$ cat src/rtl/loop_controller_pkg.sv
// Shared types for the BeeF loop controller and its fetch/datapath neighbours.
// Optional build macro used by the top: LOOP_CTRL_STATS_EN.
package loop_controller_pkg;

    typedef logic [15:0] PROGRAM_COUNTER;

    typedef enum logic [3:0] {
        OP_NOP,
        OP_INC_PTR,
        OP_DEC_PTR,
        OP_INC_DATA,
        OP_DEC_DATA,
        OP_OUTPUT,
        OP_INPUT,
        OP_LOOP_OPEN,
        OP_LOOP_CLOSE,
        OP_HALT
    } op_code;

    typedef enum logic {
        PC_INCREMENTED,
        PC_LOADED
    } PC_SRC;

    typedef enum logic {
        DISABLE,
        ENABLE
    } CONTROL;

    typedef enum logic [1:0] {
        LOOP_RUN,
        LOOP_SCAN,
        LOOP_FAULT
    } loop_state_t;

    localparam int LOOP_STACK_DEPTH = 16;

    // Wraps modulo 2^16 by construction of the return width.
    function automatic PROGRAM_COUNTER pc_next(input PROGRAM_COUNTER p);
        return p + 16'd1;
    endfunction

endpackage

$ cat src/rtl/loop_controller_if.sv
// Fetch-side bundle between fetch_unit and loop_controller.
// master = fetch/datapath side, slave = loop_controller.
interface loop_controller_if;
    import loop_controller_pkg::*;

    op_code         instruction;
    PROGRAM_COUNTER pc;
    logic           data_zero;
    logic           stall;
    PC_SRC          pc_src;
    CONTROL         pc_write;
    PROGRAM_COUNTER pc_loaded;
    logic           exec_en;

    modport master (
        output instruction,
        output pc,
        output data_zero,
        output stall,
        input  pc_src,
        input  pc_write,
        input  pc_loaded,
        input  exec_en
    );

    modport slave (
        input  instruction,
        input  pc,
        input  data_zero,
        input  stall,
        output pc_src,
        output pc_write,
        output pc_loaded,
        output exec_en
    );

endinterface

$ cat src/rtl/loop_controller_stack.sv
// Return-address LIFO for active loops; async reset empties it.
// Overflow/underflow requests are ignored here and flagged by the caller.
module loop_stack #(
    parameter int DEPTH = 16,
    parameter int W     = 16
) (
    input  logic         clk,
    input  logic         reset,
    input  logic         push,
    input  logic         pop,
    input  logic [W-1:0] din,
    output logic [W-1:0] top,
    output logic         full,
    output logic         empty
);

    localparam int AW = (DEPTH > 1) ? $clog2(DEPTH) : 1;
    localparam int CW = $clog2(DEPTH + 1);

    logic [W-1:0]  mem [DEPTH];
    logic [CW-1:0] cnt;
    logic [AW-1:0] wr_idx;
    logic [AW-1:0] tp_idx;

    assign wr_idx = AW'(cnt);
    assign tp_idx = AW'(cnt - CW'(1));
    assign full   = (cnt == CW'(DEPTH));
    assign empty  = (cnt == '0);
    assign top    = mem[tp_idx];

    always_ff @(posedge clk or posedge reset) begin
        if (reset) begin
            cnt <= '0;
        end else if (push && !full) begin
            cnt <= cnt + CW'(1);
        end else if (pop && !empty) begin
            cnt <= cnt - CW'(1);
        end
    end

    // Storage needs no reset: entries above cnt are never read.
    always_ff @(posedge clk) begin
        if (push && !full) begin
            mem[wr_idx] <= din;
        end
    end

endmodule

$ cat src/rtl/loop_controller.sv
// Loop sequencer for BeeF: backward jumps via a return stack, forward scan on zero.
// Define LOOP_CTRL_STATS_EN to add the saturating jump_count output.
module loop_controller
    import loop_controller_pkg::*;
#(
    parameter int STACK_DEPTH = LOOP_STACK_DEPTH,
    parameter int SCAN_W      = 8
) (
    input  logic               clk,
    input  logic               reset,
    loop_controller_if.slave   bus,
`ifdef LOOP_CTRL_STATS_EN
    output logic [15:0]        jump_count,
`endif
    output logic               fault
);

    loop_state_t     state;
    loop_state_t     state_nxt;
    logic [SCAN_W-1:0] depth;
    logic [SCAN_W-1:0] depth_nxt;

    logic            push;
    logic            pop;
    PROGRAM_COUNTER  top;
    logic            full;
    logic            empty;
    logic            is_open;
    logic            is_close;

    assign is_open  = (bus.instruction == OP_LOOP_OPEN);
    assign is_close = (bus.instruction == OP_LOOP_CLOSE);
    assign fault    = (state == LOOP_FAULT);

    loop_stack #(
        .DEPTH (STACK_DEPTH),
        .W     (16)
    ) u_stack (
        .clk   (clk),
        .reset (reset),
        .push  (push),
        .pop   (pop),
        .din   (bus.pc),
        .top   (top),
        .full  (full),
        .empty (empty)
    );

    always_ff @(posedge clk or posedge reset) begin
        if (reset) begin
            state <= LOOP_RUN;
            depth <= '0;
        end else begin
            state <= state_nxt;
            depth <= depth_nxt;
        end
    end

    always_comb begin
        state_nxt     = state;
        depth_nxt     = depth;
        push          = 1'b0;
        pop           = 1'b0;
        bus.pc_src    = PC_INCREMENTED;
        bus.pc_loaded = '0;
        bus.pc_write  = DISABLE;
        bus.exec_en   = 1'b0;

        unique case (state)
            LOOP_RUN: begin
                bus.exec_en = 1'b1;
                if (!bus.stall) begin
                    bus.pc_write = ENABLE;
                    unique case (1'b1)
                        is_open: begin
                            if (bus.data_zero) begin
                                depth_nxt = SCAN_W'(1);
                                state_nxt = LOOP_SCAN;
                            end else if (full) begin
                                state_nxt = LOOP_FAULT;
                            end else begin
                                push = 1'b1;
                            end
                        end
                        is_close: begin
                            // No valid target on an empty stack: just step and fault.
                            if (empty) begin
                                state_nxt = LOOP_FAULT;
                            end else if (!bus.data_zero) begin
                                bus.pc_src    = PC_LOADED;
                                bus.pc_loaded = pc_next(top);
                            end else begin
                                pop = 1'b1;
                            end
                        end
                        default: ;
                    endcase
                end
            end
            LOOP_SCAN: begin
                bus.pc_write = ENABLE;
                unique case (1'b1)
                    is_open: begin
                        if (depth == '1) begin
                            state_nxt = LOOP_FAULT;
                        end else begin
                            depth_nxt = depth + SCAN_W'(1);
                        end
                    end
                    is_close: begin
                        if (depth == SCAN_W'(1)) begin
                            depth_nxt = '0;
                            state_nxt = LOOP_RUN;
                        end else begin
                            depth_nxt = depth - SCAN_W'(1);
                        end
                    end
                    default: ;
                endcase
            end
            LOOP_FAULT: ;
            default: state_nxt = LOOP_FAULT;
        endcase

        // Reset is async, so outputs must go quiet in the same cycle.
        if (reset) begin
            push          = 1'b0;
            pop           = 1'b0;
            bus.pc_src    = PC_INCREMENTED;
            bus.pc_loaded = '0;
            bus.pc_write  = DISABLE;
            bus.exec_en   = 1'b0;
        end
    end

`ifdef LOOP_CTRL_STATS_EN
    logic jump;

    assign jump = (bus.pc_write == ENABLE) && (bus.pc_src == PC_LOADED);

    always_ff @(posedge clk or posedge reset) begin
        if (reset) begin
            jump_count <= '0;
        end else if (jump && (jump_count != '1)) begin
            jump_count <= jump_count + 16'd1;
        end
    end
`endif

endmodule

$ cat src/flat_wrapper.sv
// flat-port wrapper written by rule: the top's interface ports become plain ports
module loop_controller_flat import loop_controller_pkg::*;
#(
    parameter int STACK_DEPTH = LOOP_STACK_DEPTH,
    parameter int SCAN_W      = 8
)
  (clk, reset, fault, bus_instruction, bus_pc, bus_data_zero, bus_stall, bus_pc_src, bus_pc_write, bus_pc_loaded, bus_exec_en);
  loop_controller_if bus_i ();
  input  logic clk;
  input  logic reset;
  output logic fault;
  input wire logic [$bits(bus_i.instruction)-1:0] bus_instruction;
  input wire logic [$bits(bus_i.pc)-1:0] bus_pc;
  input wire logic [$bits(bus_i.data_zero)-1:0] bus_data_zero;
  input wire logic [$bits(bus_i.stall)-1:0] bus_stall;
  output wire logic [$bits(bus_i.pc_src)-1:0] bus_pc_src;
  output wire logic [$bits(bus_i.pc_write)-1:0] bus_pc_write;
  output wire logic [$bits(bus_i.pc_loaded)-1:0] bus_pc_loaded;
  output wire logic [$bits(bus_i.exec_en)-1:0] bus_exec_en;
  assign bus_i.instruction = bus_instruction;
  assign bus_i.pc = bus_pc;
  assign bus_i.data_zero = bus_data_zero;
  assign bus_i.stall = bus_stall;
  assign bus_pc_src = bus_i.pc_src;
  assign bus_pc_write = bus_i.pc_write;
  assign bus_pc_loaded = bus_i.pc_loaded;
  assign bus_exec_en = bus_i.exec_en;
  loop_controller #(.STACK_DEPTH(STACK_DEPTH), .SCAN_W(SCAN_W)) u_core (.clk(clk), .reset(reset), .bus(bus_i), .fault(fault));
endmodule
$ cat config.mk
export PLATFORM = ihp-sg13g2
export DESIGN_NAME = loop_controller_flat
export DESIGN_NICKNAME = d
export VERILOG_FILES = /design/src/rtl/loop_controller_pkg.sv /design/src/rtl/loop_controller_if.sv /design/src/rtl/loop_controller_stack.sv /design/src/rtl/loop_controller.sv /design/src/flat_wrapper.sv
export SDC_FILE = /design/constraint.sdc
export NUM_CORES = 1
export LEC_CHECK = 0
export ABC_CLOCK_PERIOD_IN_PS = 4300
export BUFFER_PORTS_ARGS = -buffer_cell sg13g2_buf_2
export CAP_MARGIN = 30
export CORE_MARGIN = 18
export CORE_UTILIZATION = 60
export DETAILED_ROUTE_END_ITERATION = 10
export PLACE_DENSITY_LB_ADDON = 0.1
export SYNTH_ARGS = -nofsm -noshare
export SYNTH_HDL_FRONTEND = slang
export SYNTH_SLANG_ARGS = --single-unit
$ cat constraint.sdc
create_clock -name clk -period 4.3 [get_ports clk]
set_input_delay 0.86 -clock clk [delete_from_list [all_inputs] [get_ports clk]]
set_output_delay 0.86 -clock clk [all_outputs]
set_load 0.05 [all_outputs]
Word level (Yosys, flattened, before mapping)
Memory sizes are Yosys's and may differ from the RTL's.
Cells that the tools add are included.
{"block": "classes", "add_sub_neg": 5, "eq_ne": 17, "n_mux": 49, "bitwise": 1, "n_reduce_logical": 10}
{"op": "$mux 16", "n": 6}
{"op": "$mux 8", "n": 5}
{"op": "$pmux 8 s2", "n": 2}
{"op": "$mux 1", "n": 24}
{"op": "$add 16x1->16 const B", "n": 1}
{"op": "$mux 2", "n": 6}
{"op": "$ne 3x3->1 const B", "n": 4}
{"op": "$mux 5", "n": 2}
{"op": "$add 8x1->8 const B", "n": 1}
{"op": "$eq 8x1->1 const B", "n": 1}
{"op": "$eq 8x8->1 const B", "n": 1}
{"op": "$pmux 2 s2", "n": 2}
{"op": "$reduce_and 8->1", "n": 1}
{"op": "$sub 8x1->8 const B", "n": 1}
{"op": "$ne 3x1->1 const B", "n": 2}
{"op": "$pmux 2 s3", "n": 1}
{"op": "$reduce_and 6->1", "n": 1}
{"op": "$add 5x1->5 const B", "n": 1}
{"op": "$eq 5x5->1 const B", "n": 1}
{"op": "$logic_not 5->1", "n": 1}
{"op": "$sub 5x1->5 const B", "n": 1}
{"op": "$eq 4x3->1 const B", "n": 1}
{"op": "$eq 4x4->1 const B", "n": 1}
{"op": "$ne 2x2->1 const B", "n": 2}
{"op": "10 further kinds", "n": 13}
{"block": "word_totals", "reg_bits": 15, "mem_bits_rw": 256, "in_bits": 24, "out_inout_bits": 20, "elab_cells": 86, "memories": 1}
{"memory": "u_core.u_stack.mem", "depth": 16, "width": 16, "read_ports": 1, "rd_clocked_by_memory_dff": 0, "write_ports": 1, "line": "loop_controller_stack.sv:20", "source": "logic [W-1:0] mem [DEPTH];"}

Longest topological paths before layout
Gate-level depths: netlist of run 1.
{"block": "logic_depth", "word_depth": 10, "ltp_mapped": 12}

By module
Synthesis of run 1 repeated with hierarchy kept, for this count alone.
{"block": "unflattened", "hier_cells": 945, "hier_area_um2": 24779.0}
{"mod": "loop_stack", "n_inst": 1, "cells_each": 773, "area_per_inst_um2": 22645.4, "seq_area_each_um2": 12786.1}
{"mod": "loop_controller", "n_inst": 1, "cells_each": 172, "area_per_inst_um2": 2133.6, "seq_area_each_um2": 489.9}

Worst setup path before layout of run 1
No wires, ideal clock.
{"block": "synth_path", "path_type": "input to output", "startpoint": "input port bus_instruction[1]", "endpoint": "output port bus_pc_loaded[3]", "arrival_time_ns": 2.079, "required_ns": 3.440, "slack_ns": 1.361, "stages": 7, "cell_sequence": "or2_1 or2_1 buf_1 a21oi_1 nand2_1 buf_1 nor3_1"}
{"block": "synth_via", "elab_chain_len": 5}
{"element": "start, declared", "line": "flat_wrapper.sv:12", "source": "input wire logic [$bits(bus_i.instruction)-1:0] bus_instruction;"}
{"element": "$eq 4x4->1", "line": "loop_controller.sv:32", "source": "assign is_close = (bus.instruction == OP_LOOP_CLOSE);"}
{"element": "$mux 16", "line": "loop_controller.sv:74", "source": "unique case (1'b1)"}
{"element": "$mux 16", "line": "loop_controller.sv:72", "source": "if (!bus.stall) begin"}
{"element": "$mux 16", "line": "loop_controller.sv:69", "source": "unique case (state)"}
{"element": "$mux 16", "line": "loop_controller.sv:126", "source": "if (reset) begin"}
{"element": "end, declared", "line": "flat_wrapper.sv:18", "source": "output wire logic [$bits(bus_i.pc_loaded)-1:0] bus_pc_loaded;"}
Every way passes these cells.

Worst setup path in the final report of run 1
{"block": "layout_path", "startpoint": "register u_core.u_stack.cnt[1]", "endpoint": "output port bus_pc_loaded[15]"}
{"block": "layout_via", "elab_chain_len": 9, "elab_cells_between_ends": 10, "cone_classes": "add/sub: 2; mux: 6; reduce/logical: 1; memory: 1"}
{"element": "start, declared", "line": "loop_controller_stack.sv:21", "source": "logic [CW-1:0] cnt;"}
{"element": "start signal, assigned", "line": "loop_controller_stack.sv:35", "source": "cnt <= cnt + CW'(1);"}
{"element": "start signal, assigned", "line": "loop_controller_stack.sv:37", "source": "cnt <= cnt - CW'(1);"}
{"element": "$sub 5x1->5"}
{"element": "$mem_v2 16x16"}
{"element": "$add 16x1->16", "line": "loop_controller_pkg.sv:40", "source": "return p + 16'd1;"}
{"element": "$mux 16", "line": "loop_controller.sv:89", "source": "end else if (!bus.data_zero) begin"}
{"element": "$mux 16 (*)", "line": "loop_controller.sv:87", "source": "if (empty) begin"}
{"element": "$mux 16 (*)", "line": "loop_controller.sv:74"}
{"element": "$mux 16 (*)", "line": "loop_controller.sv:72"}
{"element": "$mux 16 (*)", "line": "loop_controller.sv:69"}
{"element": "$mux 16 (*)", "line": "loop_controller.sv:126"}
Mark *: on every way between the ends. The rest lies on a longest branch, timed or not.

==> results of run 1 <==
[flip-flops by register name, summed over array words and instances (netlist names)]
name and count:
u_core.u_stack.cnt 5, u_core.u_stack.mem 256, u_core.state 2, u_core.depth 8
[final timing paths]
kind / to / slack [ns] / depth (start not counted)
setup / recovery: bus_pc_loaded[15] / 0.28 / 11
hold / removal: u_core.u_stack.mem[3][3] / 0.31 / 1
setup reg to reg: u_core.u_stack.mem[11][8] / 1.88 / 6
hold reg to reg: u_core.u_stack.mem[3][3] / 0.31 / 1
max in group asynchronous: u_core.depth[5] / 2.94 / 4
min in group asynchronous: u_core.state[1] / 1.05 / 3
[placed cells by master (no fill, tap or decap), types with 16 or more instances in the layout]
| master | netlist | final |
|---|---|---|
| sg13g2_inv_1 | 15 | 16 |
| sg13g2_mux2_1 | 283 | 283 |
| sg13g2_tiehi | 1 | 256 |
| sg13g2_o21ai_1 | 24 | 24 |
| sg13g2_buf_16 | 3 | 40 |
| sg13g2_dfrbpq_1 | 271 | 271 |
| sg13g2_buf_1 | 53 | 110 |
| sg13g2_a21oi_1 | 19 | 19 |
| sg13g2_nor2_1 | 27 | 27 |
| sg13g2_mux4_1 | 63 | 63 |
| sg13g2_nand2_1 | 36 | 36 |
| sg13g2_buf_2 | 42 | 49 |
[cell type report]
class | count | share of cell area
Timing Repair Buffer | 160 | 0.0441
Clock buffer | 49 | 0.0711
Tie cell | 256 | 0.0652
Clock inverter | 1 | 0.000191
Multi-Input combinational cell | 600 | 0.351
Sequential cell | 271 | 0.466
Inverter | 15 | 0.00286
[metal layers]
metal	up-vias	global-route usage	share of wire
Metal1	4337	-	-
Metal4	4	0	0.020
Metal5	-	0	0.00055
Metal2	3829	0.251	0.54
Metal3	106	0.162	0.44
[cell families after synthesis]
group                  count (synthesis)  share of synthesized area
AO/OA/AOI/OAI                         67                     0.0277
flip-flops                           271                      0.542
XOR/XNOR                              13                    0.00771
AND/OR/NAND/NOR                      174                     0.0655
other                                  1                   0.000296
multiplexers                         346                      0.308
buffers and inverters                126                     0.0490
[where the power goes]
part           switching [mW]  internal, mW
Clock                   0.746          1.50
Sequential             0.0497          3.55
Combinational           0.589         0.772
Total                    1.38          5.82
[through the flow]
step / power, mW / hold WS, ns / instances
floorplan: 4.81 / 0.282 / 1253
global placement: 4.97 / 0.299 / 1302
detailed placement: 4.98 / 0.310 / 1302
CTS: 7.22 / 0.318 / 1352
global route: 7.39 / 0.322 / 1352
finish: 7.21 / 0.315 / 1352
==> impl_metrics.json, run 1 <==
{
  "outcome": "completed",
  "syn-instance-count": 998,
  "cpLargestDelayFamily": "buffers and inverters",
  "ys_types": 37,
  "post_synth_instance_area_mm2": 0.0245,
  "place_hpwl_mm": 32.3,
  "tightestPinTransition_ns": 0.758,
  "dpl-instance-area_mm2": 0.0265,
  "die_area_mm2": 0.0567,
  "timing.critical_path.to_type": "output port",
  "area.growth.synth_to_final_pct": 16.4,
  "final-seq-area_mm2": 0.0133,
  "fanout_violations": 0,
  "number_of_antenna_violations_at_the_first_check_in_global_routing": 0,
  "hold_buffers": 0,
  "min_path_type": "flop to flop",
  "final-max-slew-violation-count": 0,
  "max_cap_violations": 0,
  "final_util": 0.706,
  "die_h_um": 238,
  "timing.final.ws_setup_ns": 0.277,
  "synth-seq-area-share": 0.542,
  "clk_transition_reported_paths_ns": 0.03,
  "fin_hold_viols": 0,
  "yosysTopAreaCellShare": 0.542,
  "wl_metal2_mm": 23.3,
  "grt.total_usage": 0.101,
  "place_ws_ns": 0.559,
  "post_route_cells_drive_above_1_share": 0.0791,
  "max-clock-path-buffers": 3,
  "routed_via_density": 6.12,
  "grt_pass1_wl_mm": 66.5,
  "start_util": 0.606,
  "fp-row-count": 53,
  "highest_clock_rate_ghz": 0.249,
  "synth.most_common_cell": "sg13g2_mux2_1",
  "finalCriticalPeriod_ns": 4.02,
  "synth_area_leaders": "sg13g2_dfrbpq_1 (54%), sg13g2_mux2_1 (21%), sg13g2_mux4_1 (9.8%), sg13g2_buf_1 (1.6%), sg13g2_buf_2 (1.6%)",
  "width_of_the_die_um": 238,
  "count_of_antenna_violating_nets_left_after_detailed_routing": 0,
  "setup_viol": 0,
  "num-nets-final": 1371,
  "cts_num_sinks": 271,
  "route.final.wire_length_mm": 43.5,
  "synth-warning-count": 1,
  "worst_setup_path_startpoint": "u_core.u_stack.cnt[1]",
  "syn_area_per_cell_um2": 24.5,
  "clkLatencyLatePin_ns": 0.30,
  "worst_slew_margin_rel": 0.698,
  "multiInputGateArea_mm2": 0.0100,
  "grt-ovfl-total": 0,
  "post-cts-setup-buffer-count": 0,
  "critical_path_buf_inv_count": 6,
  "pwr_density_cell_mw_per_mm2": 253,
  "io_buffers": 43,
  "crit_top_cell": "sg13g2_buf_1",
  "tritoncts_clock_tree": "built",
  "wl_metal3_mm": 19.3,
  "count_of_vias_placed_by_the_detailed_router": 8276,
  "design.portCount": 44,
  "gp_weighted_congestion": 0.476,
  "timing.final.crit_share": 0.936,
  "power_leakage_nw": 926,
  "post_drt_wl_per_cell_um": 32.2,
  "post_cts.resized_instances": 0,
  "hold_path_origin": "u_core.u_stack.mem[3][3]",
  "vdd_drop_max_uv": 6700,
  "n_antenna_cell": 0,
  "crit_path_cell_trace": "buf_1 -> buf_1 -> buf_1 -> buf_1 -> buf_1 -> mux4_1 -> mux4_1 -> nand4_1 -> nor3_1 -> mux2_1 -> buf_2",
  "clock_tree.htree_level_count": 3,
  "drtPass1Iterations": 4,
  "timing.critical_path.required_ns": 3.44,
  "metal4WireLength_um": 848,
  "rr_startpoint": "u_core.state[0]",
  "cp_slowest_cell": "sg13g2_buf_1",
  "dominantRegCellSynth": "sg13g2_dfrbpq_1",
  "cpPeakStageDelay_ns": 0.35,
  "cp.arrival_ns": 3.16,
  "clockRootBuffer": "sg13g2_buf_8",
  "rsz_0062_raised_after_global_routing": "no",
  "synth-seq-cells": 271,
  "cp_max_fo": 8,
  "worst_setup_path_start_kind": "flop",
  "dominant_cell_type_by_area_after_synthesis": "sg13g2_dfrbpq_1",
  "synth_common_cells": "sg13g2_mux2_1 (283), sg13g2_dfrbpq_1 (271), sg13g2_mux4_1 (63)",
  "drtIter0Drc": 356,
  "layout.cell_area.non_filler_mm2": 0.0285,
  "drt_drc_violations_left": 0,
  "cts_inserted_buffers": 43,
  "final.fill_count": 1698,
  "core_region_area_mm2": 0.0404,
  "skew_ns": 0.00517,
  "pin_count_of_the_biggest_net_entering_global_routing": 9,
  "worstSetupPathType": "flop to output port",
  "fin_setup_tns_ns": 0,
  "tap-cell-count": 0,
  "first_global_vias": 9054
}
(Power assumes the default switching activity.)
==> run 2, diff against run 1 <==
--- a/config.mk
+++ b/config.mk
@@ -12,6 +12,7 @@
 export CORE_UTILIZATION = 60
 export DETAILED_ROUTE_END_ITERATION = 10
 export PLACE_DENSITY_LB_ADDON = 0.1
+export REMOVE_ABC_BUFFERS = 1
 export SYNTH_ARGS = -nofsm -noshare
 export SYNTH_HDL_FRONTEND = slang
 export SYNTH_SLANG_ARGS = --single-unit
==> run 2 against run 1 <==
Compared with the run above:
- non-clock buffer count fell by 3
- critical path depth up 1
- clock power is essentially flat
- sequential share of layout area barely moved
- global-route usage barely moved
- combinational power barely moved
- largest power group unchanged
- highest routed layer is now Metal4
==> impl_metrics.json, run 2 (synthesis results as in run 1) <==
{
  "pin_count_of_the_biggest_net_entering_global_routing": 9,
  "max_cap_violations": 0,
  "mostFrequentLayoutCells": "sg13g2_mux2_1 (283), sg13g2_dfrbpq_1 (271), sg13g2_tiehi (256)",
  "drtPass1Iterations": 4,
  "vdd_drop_max_uv": 4620,
  "top_regs": "u_core.u_stack.mem (256), u_core.depth (8), u_core.u_stack.cnt (5)",
  "wl_metal2_mm": 22.8,
  "register_containing_the_most_flip_flops_in_the_final_layout": "u_core.u_stack.mem",
  "layout_commonest_cell": "sg13g2_mux2_1",
  "drtIter0Drc": 489,
  "cp_max_fo": 8,
  "timing.critical_path.required_ns": 3.44,
  "worstSetupPathType": "flop to output port",
  "stdcell_count": 1349,
  "setup_viol": 0,
  "timing.final.crit_share": 0.879,
  "cpPeakStageDelay_ns": 0.31,
  "layout.cell_area.non_filler_mm2": 0.0285,
  "hold_buffers": 0,
  "min_delay_worst_endpoint": "u_core.u_stack.mem[9][13]",
  "clockRootBuffer": "sg13g2_buf_8",
  "critical_path_buf_inv_count": 5,
  "clkLatencyLatePin_ns": 0.30,
  "fanout_violations": 0,
  "start_util": 0.606,
  "route.final.wire_length_mm": 43.7,
  "post-cts-setup-buffer-count": 0,
  "design.portCount": 44,
  "final-max-slew-violation-count": 0,
  "post_route_cells_drive_above_1_share": 0.0764,
  "die_area_mm2": 0.0567,
  "area.growth.synth_to_final_pct": 16.3,
  "wl_metal3_mm": 20.0,
  "regToRegSetupSlack_ns": 1.89,
  "worst_slew_margin_rel": 0.699,
  "cp_slowest_cell": "sg13g2_buf_1",
  "reg2reg_depth": 6,
  "largest_register_ffs": 256,
  "count_of_vias_placed_by_the_detailed_router": 8346,
  "highest_clock_rate_ghz": 0.265,
  "first_global_vias": 8948,
  "pwr_density_cell_mw_per_mm2": 253,
  "outcome": "completed",
  "clock_tree.htree_level_count": 3,
  "rr_startpoint": "u_core.state[0]",
  "grt-ovfl-total": 0,
  "crit_path_cell_trace": "buf_1 -> buf_1 -> buf_1 -> buf_1 -> mux4_1 -> mux2_1 -> nand2_1 -> a22oi_1 -> nand4_1 -> nor3_1 -> mux2_1 -> buf_2",
  "core_region_area_mm2": 0.0404,
  "final_util": 0.705,
  "grt_pass1_wl_mm": 66.4,
  "hold-path-cell-count": 1,
  "metal4WireLength_um": 975,
  "tightestPinTransition_ns": 0.755,
  "worst_setup_path_startpoint": "u_core.u_stack.cnt[1]",
  "crit_top_cell": "sg13g2_buf_1",
  "min_path_type": "flop to flop",
  "skew_ns": 0.00793,
  "place_hpwl_mm": 32.0,
  "finalCriticalPeriod_ns": 3.78,
  "cts_num_sinks": 271,
  "fin_hold_viols": 0,
  "number_of_antenna_violations_at_the_first_check_in_global_routing": 0,
  "cp.arrival_ns": 2.92,
  "cpLargestDelayFamily": "buffers and inverters",
  "die_h_um": 238,
  "worst_setup_path_start_kind": "flop",
  "post_cts.resized_instances": 0,
  "post_drt_wl_per_cell_um": 32.4,
  "tap-cell-count": 0,
  "hold_path_origin": "u_core.u_stack.mem[9][13]",
  "routed_via_density": 6.19,
  "num-nets-final": 1368,
  "max-clock-path-buffers": 3,
  "n_antenna_cell": 0,
  "tritoncts_clock_tree": "built",
  "timing.critical_path.to_type": "output port",
  "reg2reg_to": "u_core.u_stack.mem[4][14]",
  "clk_transition_reported_paths_ns": 0.03,
  "fin_setup_tns_ns": 0,
  "grt.total_usage": 0.101,
  "fp-row-count": 53,
  "io_buffers": 43,
  "count_of_antenna_violating_nets_left_after_detailed_routing": 0,
  "rsz_0062_raised_after_global_routing": "no",
  "width_of_the_die_um": 238,
  "power_leakage_nw": 941,
  "gp_weighted_congestion": 0.496,
  "cts_inserted_buffers": 43,
  "dpl-instance-area_mm2": 0.0265,
  "dpl.cell_count": 1299,
  "drt_drc_violations_left": 0
}
## run 2: cell type report
cell class,instances,area (um^2)
tie cells,256,1860
clock inverters,1,5.44
clock buffers,49,2030
multi-input cells,600,10000
inverters,15,81.6
flip-flops and latches,271,13300
repair buffers,157,1230
fillers,1662,11900
## run 2: how the worst max path moves through the flow
stage	to	slack, ns	cells past startpoint
2_1_floorplan	bus_pc_loaded[10]	-0.25	7
3_3_place_gp	bus_pc_loaded[10]	0.89	12
3_5_place_dp	bus_pc_loaded[15]	0.87	12
4_1_cts	bus_pc_loaded[15]	0.51	12
5_1_grt	bus_pc_loaded[10]	0.31	12
6_report	bus_pc_loaded[15]	0.52	12
## run 2: routing by layer
metal,part of all wire,up-vias,GRT usage
Metal2,0.52,3880,0.243
Metal1,-,4337,-
Metal3,0.46,129,0.167
Metal5,0,-,0
Metal4,0.022,0,0.00190
## run 2: worst register-to-register path, stage delays in order, from the launching register on
cell and delay, ns:
sg13g2_dfrbpq_1 0.20, sg13g2_nor4_1 0.30, sg13g2_nor2b_2 0.24, sg13g2_nand3b_1 0.25
sg13g2_nor4_1 0.65, sg13g2_buf_1 0.41, sg13g2_mux2_1 0.24
## run 2: where the power goes
| group | internal [mW] | switching (mW) |
|---|---|---|
| Clock | 1.50 | 0.751 |
| Sequential | 3.55 | 0.0533 |
| Combinational | 0.771 | 0.586 |
| Total | 5.82 | 1.39 |
## run 2: through the flow
step / setup WS (ns) / power [mW] / hold slack (ns)
2_1_floorplan: -0.254 / 4.88 / 0.282
3_3_place_gp: 0.889 / 4.97 / 0.303
3_5_place_dp: 0.866 / 4.97 / 0.309
4_1_cts: 0.511 / 7.21 / 0.316
5_1_grt: 0.306 / 7.40 / 0.323
6_report: 0.522 / 7.21 / 0.314
==> run 3, diff against run 2 <==
--- a/config.mk
+++ b/config.mk
@@ -6,11 +6,11 @@
 export NUM_CORES = 1
 export LEC_CHECK = 0
 export ABC_CLOCK_PERIOD_IN_PS = 4300
-export BUFFER_PORTS_ARGS = -buffer_cell sg13g2_buf_2
 export CAP_MARGIN = 30
 export CORE_MARGIN = 18
 export CORE_UTILIZATION = 60
 export DETAILED_ROUTE_END_ITERATION = 10
+export DONT_BUFFER_PORTS = 1
 export PLACE_DENSITY_LB_ADDON = 0.1
 export REMOVE_ABC_BUFFERS = 1
 export SYNTH_ARGS = -nofsm -noshare
==> run 3 against run 2 <==
Compared with the run above:
- utilization is 1.6 points lower
- clock skew is 0.0013 ns lower
- critical path depth is 1 lower
- die area stayed put
- sequential power hardly changed
- sequential cell count stayed put
- final cell count is 5.6% lower
- first-iteration DRC count is 7.2% lower
- fmax is 4.1% lower
- design area is 2.2% lower
- critical path type unchanged
==> impl_metrics.json, run 3 (synthesis results as in run 1) <==
{
  "tritoncts_clock_tree": "built",
  "max_cap_violations": 0,
  "number_of_antenna_violations_at_the_first_check_in_global_routing": 0,
  "hold_buffers": 0,
  "io_buffers": 0,
  "timing.critical_path.required_ns": 3.44,
  "pin_count_of_the_biggest_net_entering_global_routing": 17,
  "place_hpwl_mm": 30.7,
  "die_h_um": 238,
  "count_of_vias_placed_by_the_detailed_router": 8054,
  "timing.final.crit_share": 0.916,
  "cp_slowest_cell": "sg13g2_buf_1",
  "worst_setup_path_start_kind": "flop",
  "clock_tree.htree_level_count": 3,
  "critical_path_cell_count": 11,
  "hold_ws_ns": 0.316,
  "wl_metal3_mm": 20.2,
  "start_util": 0.606,
  "tap-cell-count": 0,
  "clockRootBuffer": "sg13g2_buf_8",
  "setup_viol": 0,
  "max-clock-path-buffers": 3,
  "finalCriticalPeriod_ns": 3.94,
  "design.portCount": 44,
  "critical_path_buf_inv_count": 4,
  "dpl.cell_count": 1223,
  "layout_commonest_cell": "sg13g2_mux2_1",
  "fin_setup_tns_ns": 0,
  "metal4WireLength_um": 697,
  "crit_top_cell": "sg13g2_buf_1",
  "rr_startpoint": "u_core.u_stack.cnt[2]",
  "n_antenna_cell": 0,
  "min_path_type": "flop to flop",
  "pwr_density_cell_mw_per_mm2": 257,
  "rsz_0062_raised_after_global_routing": "no",
  "final-max-slew-violation-count": 0,
  "share_of_power_burned_in_the_clock_network": 0.315,
  "clk_transition_reported_paths_ns": 0.03,
  "crit_path_cell_trace": "buf_1 -> buf_1 -> buf_1 -> mux4_1 -> mux2_1 -> nand2_1 -> a22oi_1 -> nand4_1 -> buf_1 -> o21ai_1 -> a21oi_1",
  "cpLargestDelayFamily": "buffers and inverters",
  "cts_inserted_buffers": 43,
  "cts_num_sinks": 271,
  "grt.total_usage": 0.0999,
  "wl_metal2_mm": 22.1,
  "cpPeakStageDelay_ns": 0.36,
  "die_area_mm2": 0.0567,
  "top_regs": "u_core.u_stack.mem (256), u_core.depth (8), u_core.u_stack.cnt (5)",
  "area.growth.synth_to_final_pct": 13.7,
  "vdd_drop_max_uv": 6170,
  "route.final.wire_length_mm": 43.0,
  "cp_max_fo": 8,
  "drt_drc_violations_left": 0,
  "num-nets-final": 1292,
  "core_region_area_mm2": 0.0404,
  "final.fill_count": 1720,
  "count_of_antenna_violating_nets_left_after_detailed_routing": 0,
  "worst_setup_path_startpoint": "u_core.u_stack.cnt[0]",
  "register_containing_the_most_flip_flops_in_the_final_layout": "u_core.u_stack.mem",
  "gp_weighted_congestion": 0.498,
  "grt_pass1_wl_mm": 65.6,
  "clkLatencyLatePin_ns": 0.31,
  "regToRegSetupSlack_ns": 1.65,
  "reg2reg_to": "u_core.u_stack.mem[4][12]",
  "skew_ns": 0.00666,
  "highest_clock_rate_ghz": 0.254,
  "sw_frac_of_total": 0.191,
  "tightestPinTransition_ns": 1.02,
  "drtPass1Iterations": 5,
  "fanout_violations": 0,
  "worst_slew_margin_rel": 0.592,
  "stdcell_count": 1273,
  "first_global_vias": 8584,
  "power_leakage_nw": 967,
  "timing.critical_path.to": "bus_pc_loaded[10]",
  "routed_via_density": 6.33,
  "post_drt_wl_per_cell_um": 33.8,
  "mostFrequentLayoutCells": "sg13g2_mux2_1 (283), sg13g2_dfrbpq_1 (271), sg13g2_tiehi (256)",
  "sequential_power_share": 0.502,
  "route.top_layer_used": "Metal4",
  "post_cts.resized_instances": 0,
  "width_of_the_die_um": 238,
  "reg2reg_depth": 7,
  "timing.critical_path.to_type": "output port",
  "outcome": "completed",
  "worstSetupPathType": "flop to output port",
  "grt-ovfl-total": 0,
  "internal_power_mw": 5.80,
  "drtIter0Drc": 454,
  "netSwitchingPower_mw": 1.37,
  "proportion_of_power_drawn_by_combinational_gates": 0.183,
  "post-cts-setup-buffer-count": 0,
  "post_route_cells_drive_above_1_share": 0.0479,
  "fp-row-count": 53,
  "fin_hold_viols": 0,
  "largest_register_ffs": 256,
  "cp.arrival_ns": 3.08
}
-- run 3: worst min-delay path by stage --
stage                         startpoint                        end  slack, ns  cells past startpoint
2_1_floorplan            u_core.depth[7]            u_core.depth[7]       0.28                      1
3_3_place_gp   u_core.u_stack.mem[13][2]  u_core.u_stack.mem[13][2]       0.31                      1
3_5_place_dp   u_core.u_stack.mem[5][13]  u_core.u_stack.mem[5][13]       0.31                      1
4_1_cts        u_core.u_stack.mem[12][6]  u_core.u_stack.mem[12][6]       0.32                      1
5_1_grt        u_core.u_stack.mem[5][13]  u_core.u_stack.mem[5][13]       0.32                      1
6_report        u_core.u_stack.mem[5][4]   u_core.u_stack.mem[5][4]       0.32                      1
-- run 3: power by group through the flow --
stage | Sequential, mW | Clock, mW | Combinational, mW
final | 3.60 | 2.26 | 1.31
after global routing | 3.61 | 2.36 | 1.38
after CTS | 3.60 | 2.27 | 1.30
after detailed placement | 3.63 | 0 | 1.30
after global placement | 3.63 | 0 | 1.29
after floorplan | 3.76 | 0 | 1.11
-- run 3: final cells by class --
class                   instances  area, um^2  area share
repair buffers                 81         595      0.0214
inverters                      15        81.6     0.00293
tie cells                     256        1860      0.0667
multi-input cells             600       10000       0.359
clock buffers                  49        2030      0.0728
clock inverters                 1        5.44    0.000195
flip-flops and latches        271       13300       0.477
-- run 3: per-layer routing --
metal,vias up,track usage
Metal1,4177,-
Metal5,-,0
Metal2,3760,0.240
Metal4,0,0.000837
Metal3,117,0.167
-- run 3: per-stage QoR --
step | setup WS (ns) | cell area, um^2 | util | power (mW)
floorplan | -0.254 | 25200 | - | 4.88
global route | 0.101 | 27800 | 0.690 | 7.35
detailed placement | 0.682 | 25800 | 0.639 | 4.93
global placement | 0.771 | 25800 | 0.639 | 4.91
finish | 0.362 | 27800 | 0.690 | 7.17
CTS | 0.333 | 27800 | 0.690 | 7.17
